## src/rtl/pdm_player.sv

```systemverilog
// pdm_player: streams packed 7-bit samples from word RAM as a first-order PDM bitstream,
// with a one-word prefetch buffer and sticky underrun reporting.
module pdm_player #(
    parameter int SAMPLE_W = 8,
    parameter int CLOCKS   = 240,
    parameter int ADDR_W   = 16
) (
    input  logic                  clk,
    input  logic                  rst,
    input  logic                  play_en,
    input  logic [ADDR_W-1:0]     base_addr,
    input  logic [ADDR_W-1:0]     num_words,
    output logic                  ram_rd,
    output logic [ADDR_W-1:0]     ram_addr,
    input  logic [4*SAMPLE_W-1:0] ram_rdata,
    input  logic                  ram_rvalid,
    output logic                  pdm_out,
    output logic                  busy,
    output logic                  done,
    output logic                  underrun
);
    localparam int CW = $clog2(CLOCKS);
    typedef enum logic [1:0] {IDLE, FETCH, PLAY} state_t;
    state_t state;
    logic [ADDR_W-1:0] next_addr, fetched, total, words_left;
    logic [4*SAMPLE_W-1:0] play_word, buf_word, shifted;
    logic buf_full, pending;
    logic [1:0] idx;
    logic [CW-1:0] cnt;
    logic [7:0] acc, sum;
    logic [6:0] value;
    logic period_end, can_fetch;
    // index 0 is the most significant sample; its MSB is ignored
    assign shifted    = play_word << (idx * SAMPLE_W);
    assign value      = shifted[4*SAMPLE_W-2 -: 7];
    assign sum        = acc + {1'b0, value};
    assign period_end = cnt == CW'(CLOCKS - 1);
    assign can_fetch  = !buf_full && !pending && fetched != total;
    assign busy       = state != IDLE;
    always_ff @(posedge clk) begin
        if (rst) begin
            state      <= IDLE;
            pdm_out    <= 1'b0;
            ram_rd     <= 1'b0;
            ram_addr   <= '0;
            done       <= 1'b0;
            underrun   <= 1'b0;
            acc        <= '0;
            cnt        <= '0;
            idx        <= '0;
            buf_full   <= 1'b0;
            buf_word   <= '0;
            play_word  <= '0;
            pending    <= 1'b0;
            next_addr  <= '0;
            fetched    <= '0;
            total      <= '0;
            words_left <= '0;
        end else begin
            ram_rd <= 1'b0;
            done   <= 1'b0;
            if (state == IDLE) begin
                if (play_en && num_words != '0) begin
                    state      <= FETCH;
                    ram_rd     <= 1'b1;
                    ram_addr   <= base_addr;
                    next_addr  <= base_addr + 1'b1;
                    fetched    <= ADDR_W'(1);
                    total      <= num_words;
                    words_left <= num_words;
                    pending    <= 1'b1;
                    underrun   <= 1'b0;
                    acc        <= '0;
                    buf_full   <= 1'b0;
                end
            end else if (!play_en) begin
                state    <= IDLE;
                pdm_out  <= 1'b0;
                pending  <= 1'b0;
                buf_full <= 1'b0;
            end else if (state == FETCH) begin
                if (ram_rvalid && pending) begin
                    play_word <= ram_rdata;
                    idx       <= '0;
                    cnt       <= '0;
                    pending   <= 1'b0;
                    state     <= PLAY;
                end
            end else begin
                pdm_out <= sum >= 8'd127;
                acc     <= sum >= 8'd127 ? sum - 8'd127 : sum;
                cnt     <= period_end ? '0 : cnt + 1'b1;
                if (period_end && idx != 2'd3)
                    idx <= idx + 1'b1;
                // underrun keeps idx at 3, so the last sample repeats until data lands
                if (period_end && idx == 2'd3) begin
                    if (words_left == ADDR_W'(1)) begin
                        done    <= 1'b1;
                        state   <= IDLE;
                        pdm_out <= 1'b0;
                    end else if (buf_full) begin
                        play_word  <= buf_word;
                        idx        <= '0;
                        buf_full   <= 1'b0;
                        words_left <= words_left - 1'b1;
                    end else begin
                        underrun <= 1'b1;
                    end
                end
                if (can_fetch) begin
                    ram_rd    <= 1'b1;
                    ram_addr  <= next_addr;
                    next_addr <= next_addr + 1'b1;
                    fetched   <= fetched + 1'b1;
                    pending   <= 1'b1;
                end
                if (ram_rvalid && pending) begin
                    buf_word <= ram_rdata;
                    buf_full <= 1'b1;
                    pending  <= 1'b0;
                end
            end
        end
    end
endmodule

```

## config.mk

```make
export PLATFORM = asap7
export DESIGN_NAME = pdm_player
export DESIGN_NICKNAME = d
export VERILOG_FILES = /design/src/rtl/pdm_player.sv
export SDC_FILE = /design/constraint.sdc
export NUM_CORES = 1
export LEC_CHECK = 0
export BUFFER_PORTS_ARGS = -buffer_cell BUFx2_ASAP7_75t_R
export CORE_MARGIN = 0.5
export CORE_UTILIZATION = 55
export CORNER = WC
export DETAILED_ROUTE_END_ITERATION = 6
export PLACE_DENSITY_LB_ADDON = 0.1
export SLEW_MARGIN = 20
export SYNTH_ARGS = -nofsm -noshare
export SYNTH_HDL_FRONTEND = slang
export SYNTH_SLANG_ARGS = --single-unit
export TNS_END_PERCENT = 10
```

## constraint.sdc

```tcl
# times in ps, capacitances in fF
create_clock -name clk -period 1530 [get_ports clk]
set_clock_uncertainty 10 [all_clocks]
set_input_delay 76.5 -clock clk [delete_from_list [all_inputs] [get_ports clk]]
set_output_delay 76.5 -clock clk [all_outputs]
set_load 2 [all_outputs]
```

==> summary.md, run 1 <==
| Metric | Value |
|---|---|
| Type of the worst setup path | `reg -> reg` |
| Number of buffers created by CTS | `17` |
| Fill cells | `approximately 1300` |
| Leakage power figure | `approximately 1900 nW` |
| Wire length on M4 | `between 150 and 200 um` |
| Synthesis-stage register bit count | `between 150 and 200` |
| Startpoint Class | `flop` |
| Post-synthesis instance area | `138.1 um^2` |
| Biggest fanout along the worst timing path | `29` |
| Status | `complete, no violations` |
| Share of the clock period used by the worst path | `0.5974` |
| Vertical extent of the die | `16.85 um` |
| Core box area | `approximately 250 um^2` |
| Nets@finish | `around 1200` |
| Deepest clock path buffer count | `2` |
| Fin crit period | `914.0 ps` |
| CTS clock-pin slew for the worst setup and hold paths | `28 ps` |
| Total count of hold-check failures in the final report | `0` |
| Fraction of final layout cells with drive strength greater than 1 | `0.3884` |
| Initial cell density of the core | `0.5593` |
| Worst voltage drop across the vdd grid | `0.6853 mV` |
| Die outline width | `16.85 um` |
| Total Wirelength | `2454 um` |
| Final count of negative-setup-slack endpoints | `0` |
| Number of maximum-capacitance constraint violations | `0` |
| Wire per inst | `a little under 2 um` |
| Synth warn | `1` |
| ANT cells | `0` |
| RePlAce Congestion | `0.5307` |
| Final number of max-transition violations | `0` |
| # H-tree levels | `4` |
| Cell total after placement | `1162` |
| Post-DRT Antenna Nets | `0` |
| Avg Inst Size Synth | `0.1269 um^2` |
| Die outline area | `~280 um^2` |
| Vias in the first global route | `around 8600` |
| Clock Sinks | `between 150 and 200` |
| Largest net degree at the start of global routing | `61` |
| Required arrival time at the worst endpoint | `1619 ps` |
| Combined area of the multi-input logic cells | `77.61 um^2` |
| Count of placed standard cells in the final layout, fillers left out | `1241` |
| HPWL Detailed | `1604 um` |
| Post-CTS repair timing setup buffer count | `0` |
| Sequential area share after synthesis | `0.3421` |
| Setup repair after global routing missed its margin | `no` |
| Critical path data arrival time | `roughly 1000 ps` |
| GR Overflow Total | `0` |
| Wire length of the first global-routing pass | `4010 um` |
| Layout Area Growth over Synthesis | `7.686%` |
| Total GRT Usage | `0.1064` |
| M2 Routed Length | `1081 um` |
| Placement-stage cell area | `138.1 um^2` |
| Via count | `9388` |
| Maximum operating frequency | `1094 MHz` |
| Final standard cell utilization of the core | `0.6023` |
| Number of cells upsized or downsized after cts | `0` |
| Number of cells produced by synthesis | `1088` |
| Worst slew slack as a fraction of its limit | `0.3180` |
| Number of different library cells in the post-synthesis netlist | `37` |
| Footprint of the flip-flops and latches | `approximately 47 um^2` |
| I/O pins | `89` |
| Number of cell rows | `58` |
| Remaining DRCs | `0` |
| Post-layout total power | `about 0.00024 W` |
| CTS Root Buffer Type | `BUFx4` |
| Number of violations reported at the end of detailed-routing iteration 0 | `212` |
| Post-route cell area | `between 100 and 150 um^2` |
| Number of nets produced by synthesis | `about 1200` |
| Post-route setup TNS | `0 ps` |
| Type of destination of the critical path | `flop` |
| Worst min-delay path category | `in -> reg` |
| Transition time at the pin with the least slew margin | `218.2 ps` |
| Power density over the cells | `between 1500 and 2000 nW/um^2` |
| Skew-Pair Late Insertion Delay | `126 ps` |
| Number of input and output port buffers inserted | `84` |
| Clock tree from TritonCTS | `built` |
| Routed length on M3 | `around 1200 um` |
| Number of detailed-routing iterations run before antenna repair | `4` |
| Vias per std cell | `7.565` |
-- state kept, by name (all words and copies together) (netlist names), 8 cells and up --
| signal | count |
|---|---|
| buf_word | 28 |
| next_addr | 16 |
| total | 16 |
| play_word | 28 |
| acc | 8 |
| fetched | 16 |
| ram_addr | 16 |
| words_left | 16 |
| cnt | 8 |
-- kinds of logic after synthesis --
family / share of synthesized area
AO/OA/AOI/OAI: 0.2796
XOR/XNOR: 0.04645
flip-flops: 0.3421
adder cells (fa/ha/maj): 0.003378
AND/OR/NAND/NOR: 0.2325
buffers and inverters: 0.09607
-- area by class of cell --
class | instances | share of cell area
Inverter | 62 | 0.01863
Tap cell | 116 | 0.02275
Clock inverter | 14 | 0.02000
Sequential cell | 162 | 0.3176
Clock buffer | 18 | 0.02559
Timing Repair Buffer | 143 | 0.07353
Multi-Input combinational cell | 726 | 0.5219
-- path summary, 6_finish.rpt --
path / start / to / slack, ps / depth (start not counted)
max: state[1] / next_addr[14] / 616 / 11
max reg2reg: state[1] / next_addr[14] / 616 / 11
min: rst / words_left[9] / 10 / 3
min reg2reg: acc[0] / acc[0] / 68 / 1
-- report_power, final --
part / internal (W) / total (W) / switching [W]
clock: 0.0000466 / 0.0000916 / 0.0000449
sequential: 0.000104 / 0.000107 / 0.00000296
combinational: 0.0000180 / 0.0000372 / 0.0000179
total: 0.000168 / 0.000236 / 0.0000657
-- cells in the final DEF, fill, tap and decap left out, types with 6 or more instances in the layout --
cell / instances
AND2x2: 38
AND3x1: 36
AND4x1: 17
AO21x1: 69
AO32x1: 8
AOI211x1: 33
AOI21x1: 29
BUFx10: 16
BUFx2: 137
DFFHQNx1: 162
INVx1: 59
NAND2x1: 115
NOR2x1: 65
OA211x2: 109
OA21x2: 42
OAI21x1: 11
OAI22x1: 6
OR2x2: 17
OR3x1: 50
OR4x1: 10
XNOR2x2: 35
-- layer usage --
layer | track usage | vias to the layer above | share of wire
M2 | 0.2747 | 5132 | 0.44
M6 | 0 | 0 | 0
M7 | 0 | - | 0
M5 | 0.01634 | 0 | 0.012
M1 | - | 3804 | -
M4 | 0.02386 | 51 | 0.072
M3 | 0.2050 | 401 | 0.47
-- synthesized netlist by cell type, drive strengths merged --
cell,number,area share
OR2,17,0.011
NOR3,1,0.0012
AND5,6,0.0063
NOR2,65,0.041
OR4,10,0.0074
AO32,8,0.0068
AOI21,29,0.024
AO221,5,0.0053
OA21,42,0.031
AO21,70,0.044
MAJ,2,0.0019
OR3,50,0.032
OR5,2,0.0017
AOI221,3,0.0044
AND3,36,0.023
DFFHQN,162,0.34
AOI22,1,0.0011
XOR2,5,0.0058
AO211,3,0.0051
NAND2,115,0.073
OAI22,6,0.0063
INV,62,0.020
AND4,17,0.013
XNOR2,35,0.041
OA211,109,0.092
AO31,2,0.0034
AOI211,33,0.042
OA22,4,0.0042
BUF,138,0.076
OAI21,11,0.0093
AND2,38,0.024
FA,1,0.0015
-- stage by stage --
stage               hold slack (ps)  worst slack (ps)
floorplan                     64.55             741.7
global placement              67.63             626.3
detailed placement            67.35             622.7
CTS                           1.687             615.1
global route                  6.106             586.7
finish                        10.23             616.0
-- critical path, cell delays in order (launching register included) --
cell and delay [ps]:
DFFHQNx1 74, BUFx2 88, AND2x2 122, BUFx2 125, AO21x1 74, AND5x1 77
AND4x1 74, AND3x1 64, AND3x1 53, XNOR2x2 56, OA21x2 37, NOR2x1 15
-- timing repair --
action,4_1_cts,5_1_grt
setup endpoints to repair,0,0
hold buffers,44,1
endpoints found under the hold margin,53,1
Power figures use the tool's default switching activity.
==> run 2: changes to the inputs <==
- clock period: 1530 -> 910 ps (I/O delays scaled with it)
==> run 2 against run 1 <==
Against the previous run:
- core utilization is 2.1 points higher
- fmax is 9.7% higher
- wire length is 3.9% higher
- largest cell class unchanged
- first-iteration DRC count is 12% lower
- combinational power is 76% higher
==> summary.md, run 2 (synthesis gave the netlist of run 1 again) <==
| Metric | Value |
|---|---|
| Die outline width | `16.85 um (unchanged)` |
| CTS clock-pin slew for the worst setup and hold paths | `27 ps (was 28 ps)` |
| Post-route cell area | `153.8 um^2 (was 148.7 um^2)` |
| Number of buffers created by CTS | `17 (unchanged)` |
| Placement-stage cell area | `138.7 um^2 (was 138.1 um^2)` |
| Flop2flop setup slack | `77 ps (was 616 ps)` |
| Type of the worst setup path | `reg -> reg (unchanged)` |
| Biggest fanout along the worst timing path | `14 (was 29)` |
| Nets@finish | `1248 (was 1181)` |
| HPWL Detailed | `1644 um (was 1604 um)` |
| Status | `complete, no violations (unchanged)` |
| Most common library cell in the layout ignoring fill and taps | `BUFx2 (was DFFHQNx1)` |
| Remaining DRCs | `0 (unchanged)` |
| Critical path data arrival time | `924 ps (was 1003 ps)` |
| Top flop regs | `buf_word x28, play_word x28 (unchanged)` |
| Type of destination of the critical path | `flop (unchanged)` |
| Deepest clock path buffer count | `2 (unchanged)` |
| Wire length of the first global-routing pass | `4182 um (was 4010 um)` |
| Vias in the first global route | `9035 (was 8627)` |
| Required arrival time at the worst endpoint | `1001 ps (was 1619 ps)` |
| Worst slew slack as a fraction of its limit | `0.1414 (was 0.3180)` |
| Vertical extent of the die | `16.85 um (unchanged)` |
| Number of detailed-routing iterations run before antenna repair | `4 (unchanged)` |
| Maximum operating frequency | `1200 MHz (was 1094 MHz)` |
| Fraction of final layout cells with drive strength greater than 1 | `0.4228 (was 0.3884)` |
| Total GRT Usage | `0.1105 (was 0.1064)` |
| Setup repair after global routing missed its margin | `no (unchanged)` |
| Vias per std cell | `7.453 (was 7.565)` |
| Initial cell density of the core | `0.5593 (unchanged)` |
| Post-route setup TNS | `0 ps (unchanged)` |
| Post-DRT Antenna Nets | `0 (unchanged)` |
| Worst min-delay path category | `in -> reg (unchanged)` |
| Startpoint Class | `flop (unchanged)` |
| Largest net degree at the start of global routing | `67 (was 61)` |
| Number of cells upsized or downsized after cts | `0 (unchanged)` |
| Worst voltage drop across the vdd grid | `1.221 mV (was 0.6853 mV)` |
| Number of input and output port buffers inserted | `84 (unchanged)` |
| Number of maximum-capacitance constraint violations | `0 (unchanged)` |
| Die outline area | `283.8 um^2 (unchanged)` |
| Number of violations reported at the end of detailed-routing iteration 0 | `187 (was 212)` |
| Total count of hold-check failures in the final report | `0 (unchanged)` |
| I/O pins | `89 (unchanged)` |
| Skew-Pair Late Insertion Delay | `126 ps (about the same)` |
| Highest-count cells in the layout ignoring fill and taps | `BUFx2 (201), DFFHQNx1 (162), NAND2x1 (115), OA211x2 (109), AO21x1 (69) (was DFFHQNx1 (162), BUFx2 (137), NAND2x1 (115), OA211x2 (109), AO21x1 (69))` |
| Wire per inst | `1.949 um (was 1.977 um)` |
| Clock Sinks | `162 (unchanged)` |
| Total Wirelength | `2549 um (was 2454 um)` |
| Number of cell rows | `58 (unchanged)` |
| GR Overflow Total | `0 (unchanged)` |
| Final number of max-transition violations | `0 (unchanged)` |
| CTS Root Buffer Type | `BUFx4 (unchanged)` |
| Clock tree from TritonCTS | `built (unchanged)` |
| # H-tree levels | `4 (unchanged)` |
| Leakage power figure | `1950 nW (was 1863 nW)` |
| Layout Area Growth over Synthesis | `11.38% (was 7.686%)` |
| RePlAce Congestion | `0.5211 (was 0.5307)` |
| ANT cells | `0 (unchanged)` |
| Core box area | `246.9 um^2 (unchanged)` |
| Final count of negative-setup-slack endpoints | `0 (unchanged)` |
| Share of the clock period used by the worst path | `0.9157 (was 0.5974)` |
| Fin crit period | `833.3 ps (was 914.0 ps)` |
| Power density over the cells | `2702 nW/um^2 (was 1586 nW/um^2)` |
| Via count | `9749 (was 9388)` |
| Transition time at the pin with the least slew margin | `274.8 ps (was 218.2 ps)` |
==> run 2: cell types whose count changed in the layout (fill, tap and decap cells not counted), moves of 2 or more <==
cell | before | now
BUFx2 | 137 | 201
BUFx24 | 1 | 3
BUFx3 | 1 | 3
CKINVDCx5p33 | 3 | 1
==> run 2: timing repair <==
item / CTS / global route
setup buffers: 0 / 0
hold buffers: 102 / 4
hold endpoints to repair: 99 / 4
==> run 2: critical path, stage by stage (launching register included) <==
cell      delay (ps)
DFFHQNx1         143
INVx2             65
AO211x2           58
AND2x2            39
FAx1              50
AND2x2            49
AO221x1           49
AO31x2            41
AO21x1            36
OR4x1             72
AND5x2            53
OA211x2           55
XOR2x2            50
OA211x2           36
==> run 2: final timing paths <==
check | cells after the start | startpoint | to
worst min register to register | 1 | acc[0] | acc[0]
worst min-delay path | 5 | ram_rdata[21] | play_word[21]
worst max-delay path | 13 | idx[0] | acc[2]
worst max register to register | 13 | idx[0] | acc[2]
==> run 2: cell type report <==
type | count | area (um^2)
Fill cell | 1330 | 93.11
Inverter | 62 | 2.770
Sequential cell | 162 | 47.24
Clock buffer | 22 | 5.001
Clock inverter | 10 | 1.925
Tap cell | 116 | 3.383
Timing Repair Buffer | 210 | 15.89
Multi-Input combinational cell | 726 | 77.61
==> run 2: power by group <==
part	internal (W)	total [W]	leakage (nW)	switching (W)
Clock	0.0000981	0.000170	126	0.0000719
Sequential	0.000174	0.000180	424	0.00000519
Combinational	0.0000330	0.0000654	1400	0.0000310
Total	0.000306	0.000416	1950	0.000108
==> run 2: routing by layer <==
layer / GRT usage / routed length, um
M7: 0 / 0
M4: 0.02344 / 167
M6: 0 / 0
M2: 0.2838 / 1127
M3: 0.2133 / 1217
M5: 0.01892 / 36
==> run 2: through the flow <==
stage          total power [W]  hold slack, ps    util  cells  setup WS [ps]
5_1_grt              0.0004263         0.07609  0.6229   1308          52.10
2_1_floorplan        0.0002377           64.55       -   1088          121.7
3_3_place_gp         0.0002447           70.29  0.5616   1168          86.62
3_5_place_dp         0.0002449           70.44  0.5616   1168          81.44
6_report             0.0004156           4.414  0.6229   1308          76.70
4_1_cts              0.0004172          0.1049  0.6197   1302          79.50
==> run 3: changes to the inputs <==
- CORE_UTILIZATION: 55 -> 61
- MAX_ROUTING_LAYER: not set -> M5
==> run 3 against run 2 <==
Against the previous run:
- sequential share of layout area grew 0.32 points
- via count grew 0.23%
- register-to-register slack lost 8 ps
- sequential cell count is the same
- critical path type unchanged
==> summary.md, run 3 (synthesis gave the netlist of run 1 again) <==
| Metric | Value |
|---|---|
| Worst reg2reg endpoint | `acc[2] (unchanged)` |
| Worst min-delay path category | `in -> reg (unchanged)` |
| Number of violations reported at the end of detailed-routing iteration 0 | `195 (was 187)` |
| RePlAce Congestion | `0.6012 (was 0.5211)` |
| Top flop regs | `buf_word x28, play_word x28 (unchanged)` |
| Initial cell density of the core | `0.6217 (was 0.5593)` |
| Clock Sinks | `162 (unchanged)` |
| Proportion of total power due to net switching | `0.2784 (was 0.2601)` |
| Clock tree from TritonCTS | `built (unchanged)` |
| CTS Root Buffer Type | `BUFx4 (unchanged)` |
| Final Hold Slack | `3.745 ps (was 4.414 ps)` |
| GR Overflow Total | `0 (unchanged)` |
| Wire per inst | `1.927 um (was 1.949 um)` |
| Number of cells upsized or downsized after cts | `0 (unchanged)` |
| M2 Routed Length | `1093 um (was 1127 um)` |
| Cell with the largest stage delay on the worst path | `DFFHQNx1 (unchanged)` |
| Type of the worst setup path | `reg -> reg (unchanged)` |
| Power density over the cells | `2570 nW/um^2 (was 2702 nW/um^2)` |
| Minimum setup slack in the final design | `68.79 ps (was 76.70 ps)` |
| Number of input and output port buffers inserted | `84 (unchanged)` |
| Maximum operating frequency | `1189 MHz (was 1200 MHz)` |
| Final number of max-transition violations | `0 (unchanged)` |
| Vertical extent of the die | `16.05 um (was 16.85 um)` |
| Crit Reg-Reg Startpoint | `idx[0] (unchanged)` |
| ANT cells | `0 (unchanged)` |
| Flop2flop setup slack | `69 ps (was 77 ps)` |
| Levels on crit path | `13 (unchanged)` |
| Internal power summed over all cells | `0.0002805 W (was 0.0003055 W)` |
| Hold_buf cts | `100 (was 102)` |
| Share of power burned in registers | `0.460 (was 0.433)` |
| Post-placement setup slack | `76.90 ps (was 81.44 ps)` |
| Required arrival time at the worst endpoint | `1001 ps (about the same)` |
| Die outline width | `16.05 um (was 16.85 um)` |
| Transition time at the pin with the least slew margin | `239.6 ps (was 274.8 ps)` |
| Fin crit period | `841.2 ps (was 833.3 ps)` |
| Highest-count cells in the layout ignoring fill and taps | `BUFx2 (200), DFFHQNx1 (162), NAND2x1 (115), OA211x2 (109), AO21x1 (69) (was BUFx2 (201), DFFHQNx1 (162), NAND2x1 (115), OA211x2 (109), AO21x1 (69))` |
| Worst slew slack as a fraction of its limit | `0.2513 (was 0.1414)` |
| Total GRT Usage | `0.1527 (was 0.1105)` |
| Part of the total power dissipated in the clock network | `0.373 (was 0.409)` |
| Critical path data arrival time | `932 ps (was 924 ps)` |
| Final count of negative-setup-slack endpoints | `0 (unchanged)` |
| Family with the most delay on the worst path | `compound AO/OA/AOI/OAI gates (unchanged)` |
| Status | `complete, no violations (unchanged)` |
| Psw | `0.0001090 W (was 0.0001081 W)` |
| Skew-Pair Late Insertion Delay | `126 ps (about the same)` |
| Worst voltage drop across the vdd grid | `1.025 mV (was 1.221 mV)` |
| Most common library cell in the layout ignoring fill and taps | `BUFx2 (unchanged)` |
| Post-DRT Antenna Nets | `0 (unchanged)` |
| Startpoint Class | `flop (unchanged)` |
| Core box area | `222.1 um^2 (was 246.9 um^2)` |
| Post-route setup TNS | `0 ps (unchanged)` |
| Number of maximum-capacitance constraint violations | `0 (unchanged)` |
| Number of buffers created by CTS | `17 (unchanged)` |
| End of the critical path | `acc[2] (unchanged)` |
| Combinational share of power | `0.167 (was 0.157)` |
| Ordered list of cells on the worst path | `INVx2 -> AO211x2 -> AND2x2 -> FAx1 -> AND2x2 -> AO221x1 -> AO31x2 -> AO21x1 -> OR4x1 -> AND5x2 -> OA211x2 -> XOR2x2 -> OA211x2 (unchanged)` |
| Vias per std cell | `7.522 (was 7.453)` |
| Largest net degree at the start of global routing | `66 (was 67)` |
| Total Wirelength | `2503 um (was 2549 um)` |
| CTS clock-pin slew for the worst setup and hold paths | `28 ps (was 27 ps)` |
| I/O pins | `89 (unchanged)` |
| Largest incremental delay on the critical path | `144 ps (was 143 ps)` |
| Number of cell rows | `55 (was 58)` |
| Leakage power figure | `1905 nW (was 1950 nW)` |
| Fraction of final layout cells with drive strength greater than 1 | `0.4214 (was 0.4228)` |
| Wire length of the first global-routing pass | `4101 um (was 4182 um)` |
| R2R depth | `13 (unchanged)` |
| Wire length on M4 | `170 um (was 167 um)` |
| Biggest fanout along the worst timing path | `14 (unchanged)` |
| Total count of hold-check failures in the final report | `0 (unchanged)` |
| Die outline area | `257.5 um^2 (was 283.8 um^2)` |
| Routed length on M3 | `1193 um (was 1217 um)` |
| Setup repair after global routing missed its margin | `no (unchanged)` |
| HPWL Detailed | `1611 um (was 1644 um)` |
| Post-CTS repair timing setup buffer count | `0 (unchanged)` |
| Remaining DRCs | `0 (unchanged)` |
| Layout Area Growth over Synthesis | `10.24% (was 11.38%)` |
| Number of detailed-routing iterations run before antenna repair | `4 (unchanged)` |
| Nets@finish | `1245 (was 1248)` |
| Fill cells | `1176 (was 1330)` |
| Via count | `9771 (was 9749)` |
| Vias in the first global route | `8997 (was 9035)` |
| Type of destination of the critical path | `flop (unchanged)` |
| Share of the clock period used by the worst path | `0.9244 (was 0.9157)` |
| Count of buffering cells on the critical path with inverters included | `1 (unchanged)` |
| Deepest clock path buffer count | `2 (unchanged)` |
| Start point of the critical path | `idx[0] (unchanged)` |
| # H-tree levels | `4 (unchanged)` |
[run 3: per-stage QoR]
| step | cells | total power, W | area (um^2) | util |
|---|---|---|---|---|
| CTS | 1292 | 0.0003918 | 151.7 | 0.6831 |
| finish | 1299 | 0.0003913 | 152.2 | 0.6854 |
| global placement | 1160 | 0.0002443 | 138.3 | 0.6228 |
| floorplan | 1088 | 0.0002377 | 138.1 | - |
| global route | 1299 | 0.0004011 | 152.2 | 0.6854 |
| detailed placement | 1160 | 0.0002444 | 138.3 | 0.6228 |
[run 3: worst min-delay path by stage]
stage               slack (ps)             end  cells past startpoint          start
floorplan                   65          acc[0]                      1         acc[0]
global placement            68          acc[0]                      1         acc[0]
detailed placement          69          acc[0]                      1         acc[0]
CTS                        0.2  words_left[15]                      5  num_words[15]
global route               0.4   words_left[2]                      5   num_words[2]
finish                       4   play_word[11]                      5  ram_rdata[11]
[run 3: per-layer routing]
layer | GRT usage | part of all wire | vias to the layer above
M1 | - | - | 3932
M2 | 0.3038 | 0.44 | 5365
M3 | 0.2224 | 0.48 | 417
M4 | 0.02301 | 0.068 | 57
M5 | 0.02572 | 0.018 | 0
M6 | - | 0 | 0
M7 | - | 0 | -
[run 3: final cells by class]
class                      count  area, um^2  share of cell area
clock buffer                  19       3.645             0.02394
clock inverter                13       2.464             0.01618
inverter                      62       2.770             0.01820
multi-input combinational    726       77.61              0.5098
sequential                   162       47.24              0.3103
tap                          110       3.208             0.02107
timing repair buffer         207       15.31              0.1006
[run 3: power by group through the flow]
stage	sequential (W)	combinational, W	clock (W)
floorplan	0.000185	0.0000531	0
global placement	0.000186	0.0000587	0
detailed placement	0.000186	0.0000588	0
CTS	0.000180	0.0000648	0.000147
global route	0.000180	0.0000685	0.000152
finish	0.000180	0.0000654	0.000146
[run 3: worst min-delay path: cells and delay by family]
| family | cells | cell delay [ps] |
|---|---|---|
| AND/OR/NAND/NOR | 1 | 16 |
| AO/OA/AOI/OAI | 2 | 48 |
| buffers and inverters | 2 | 52 |
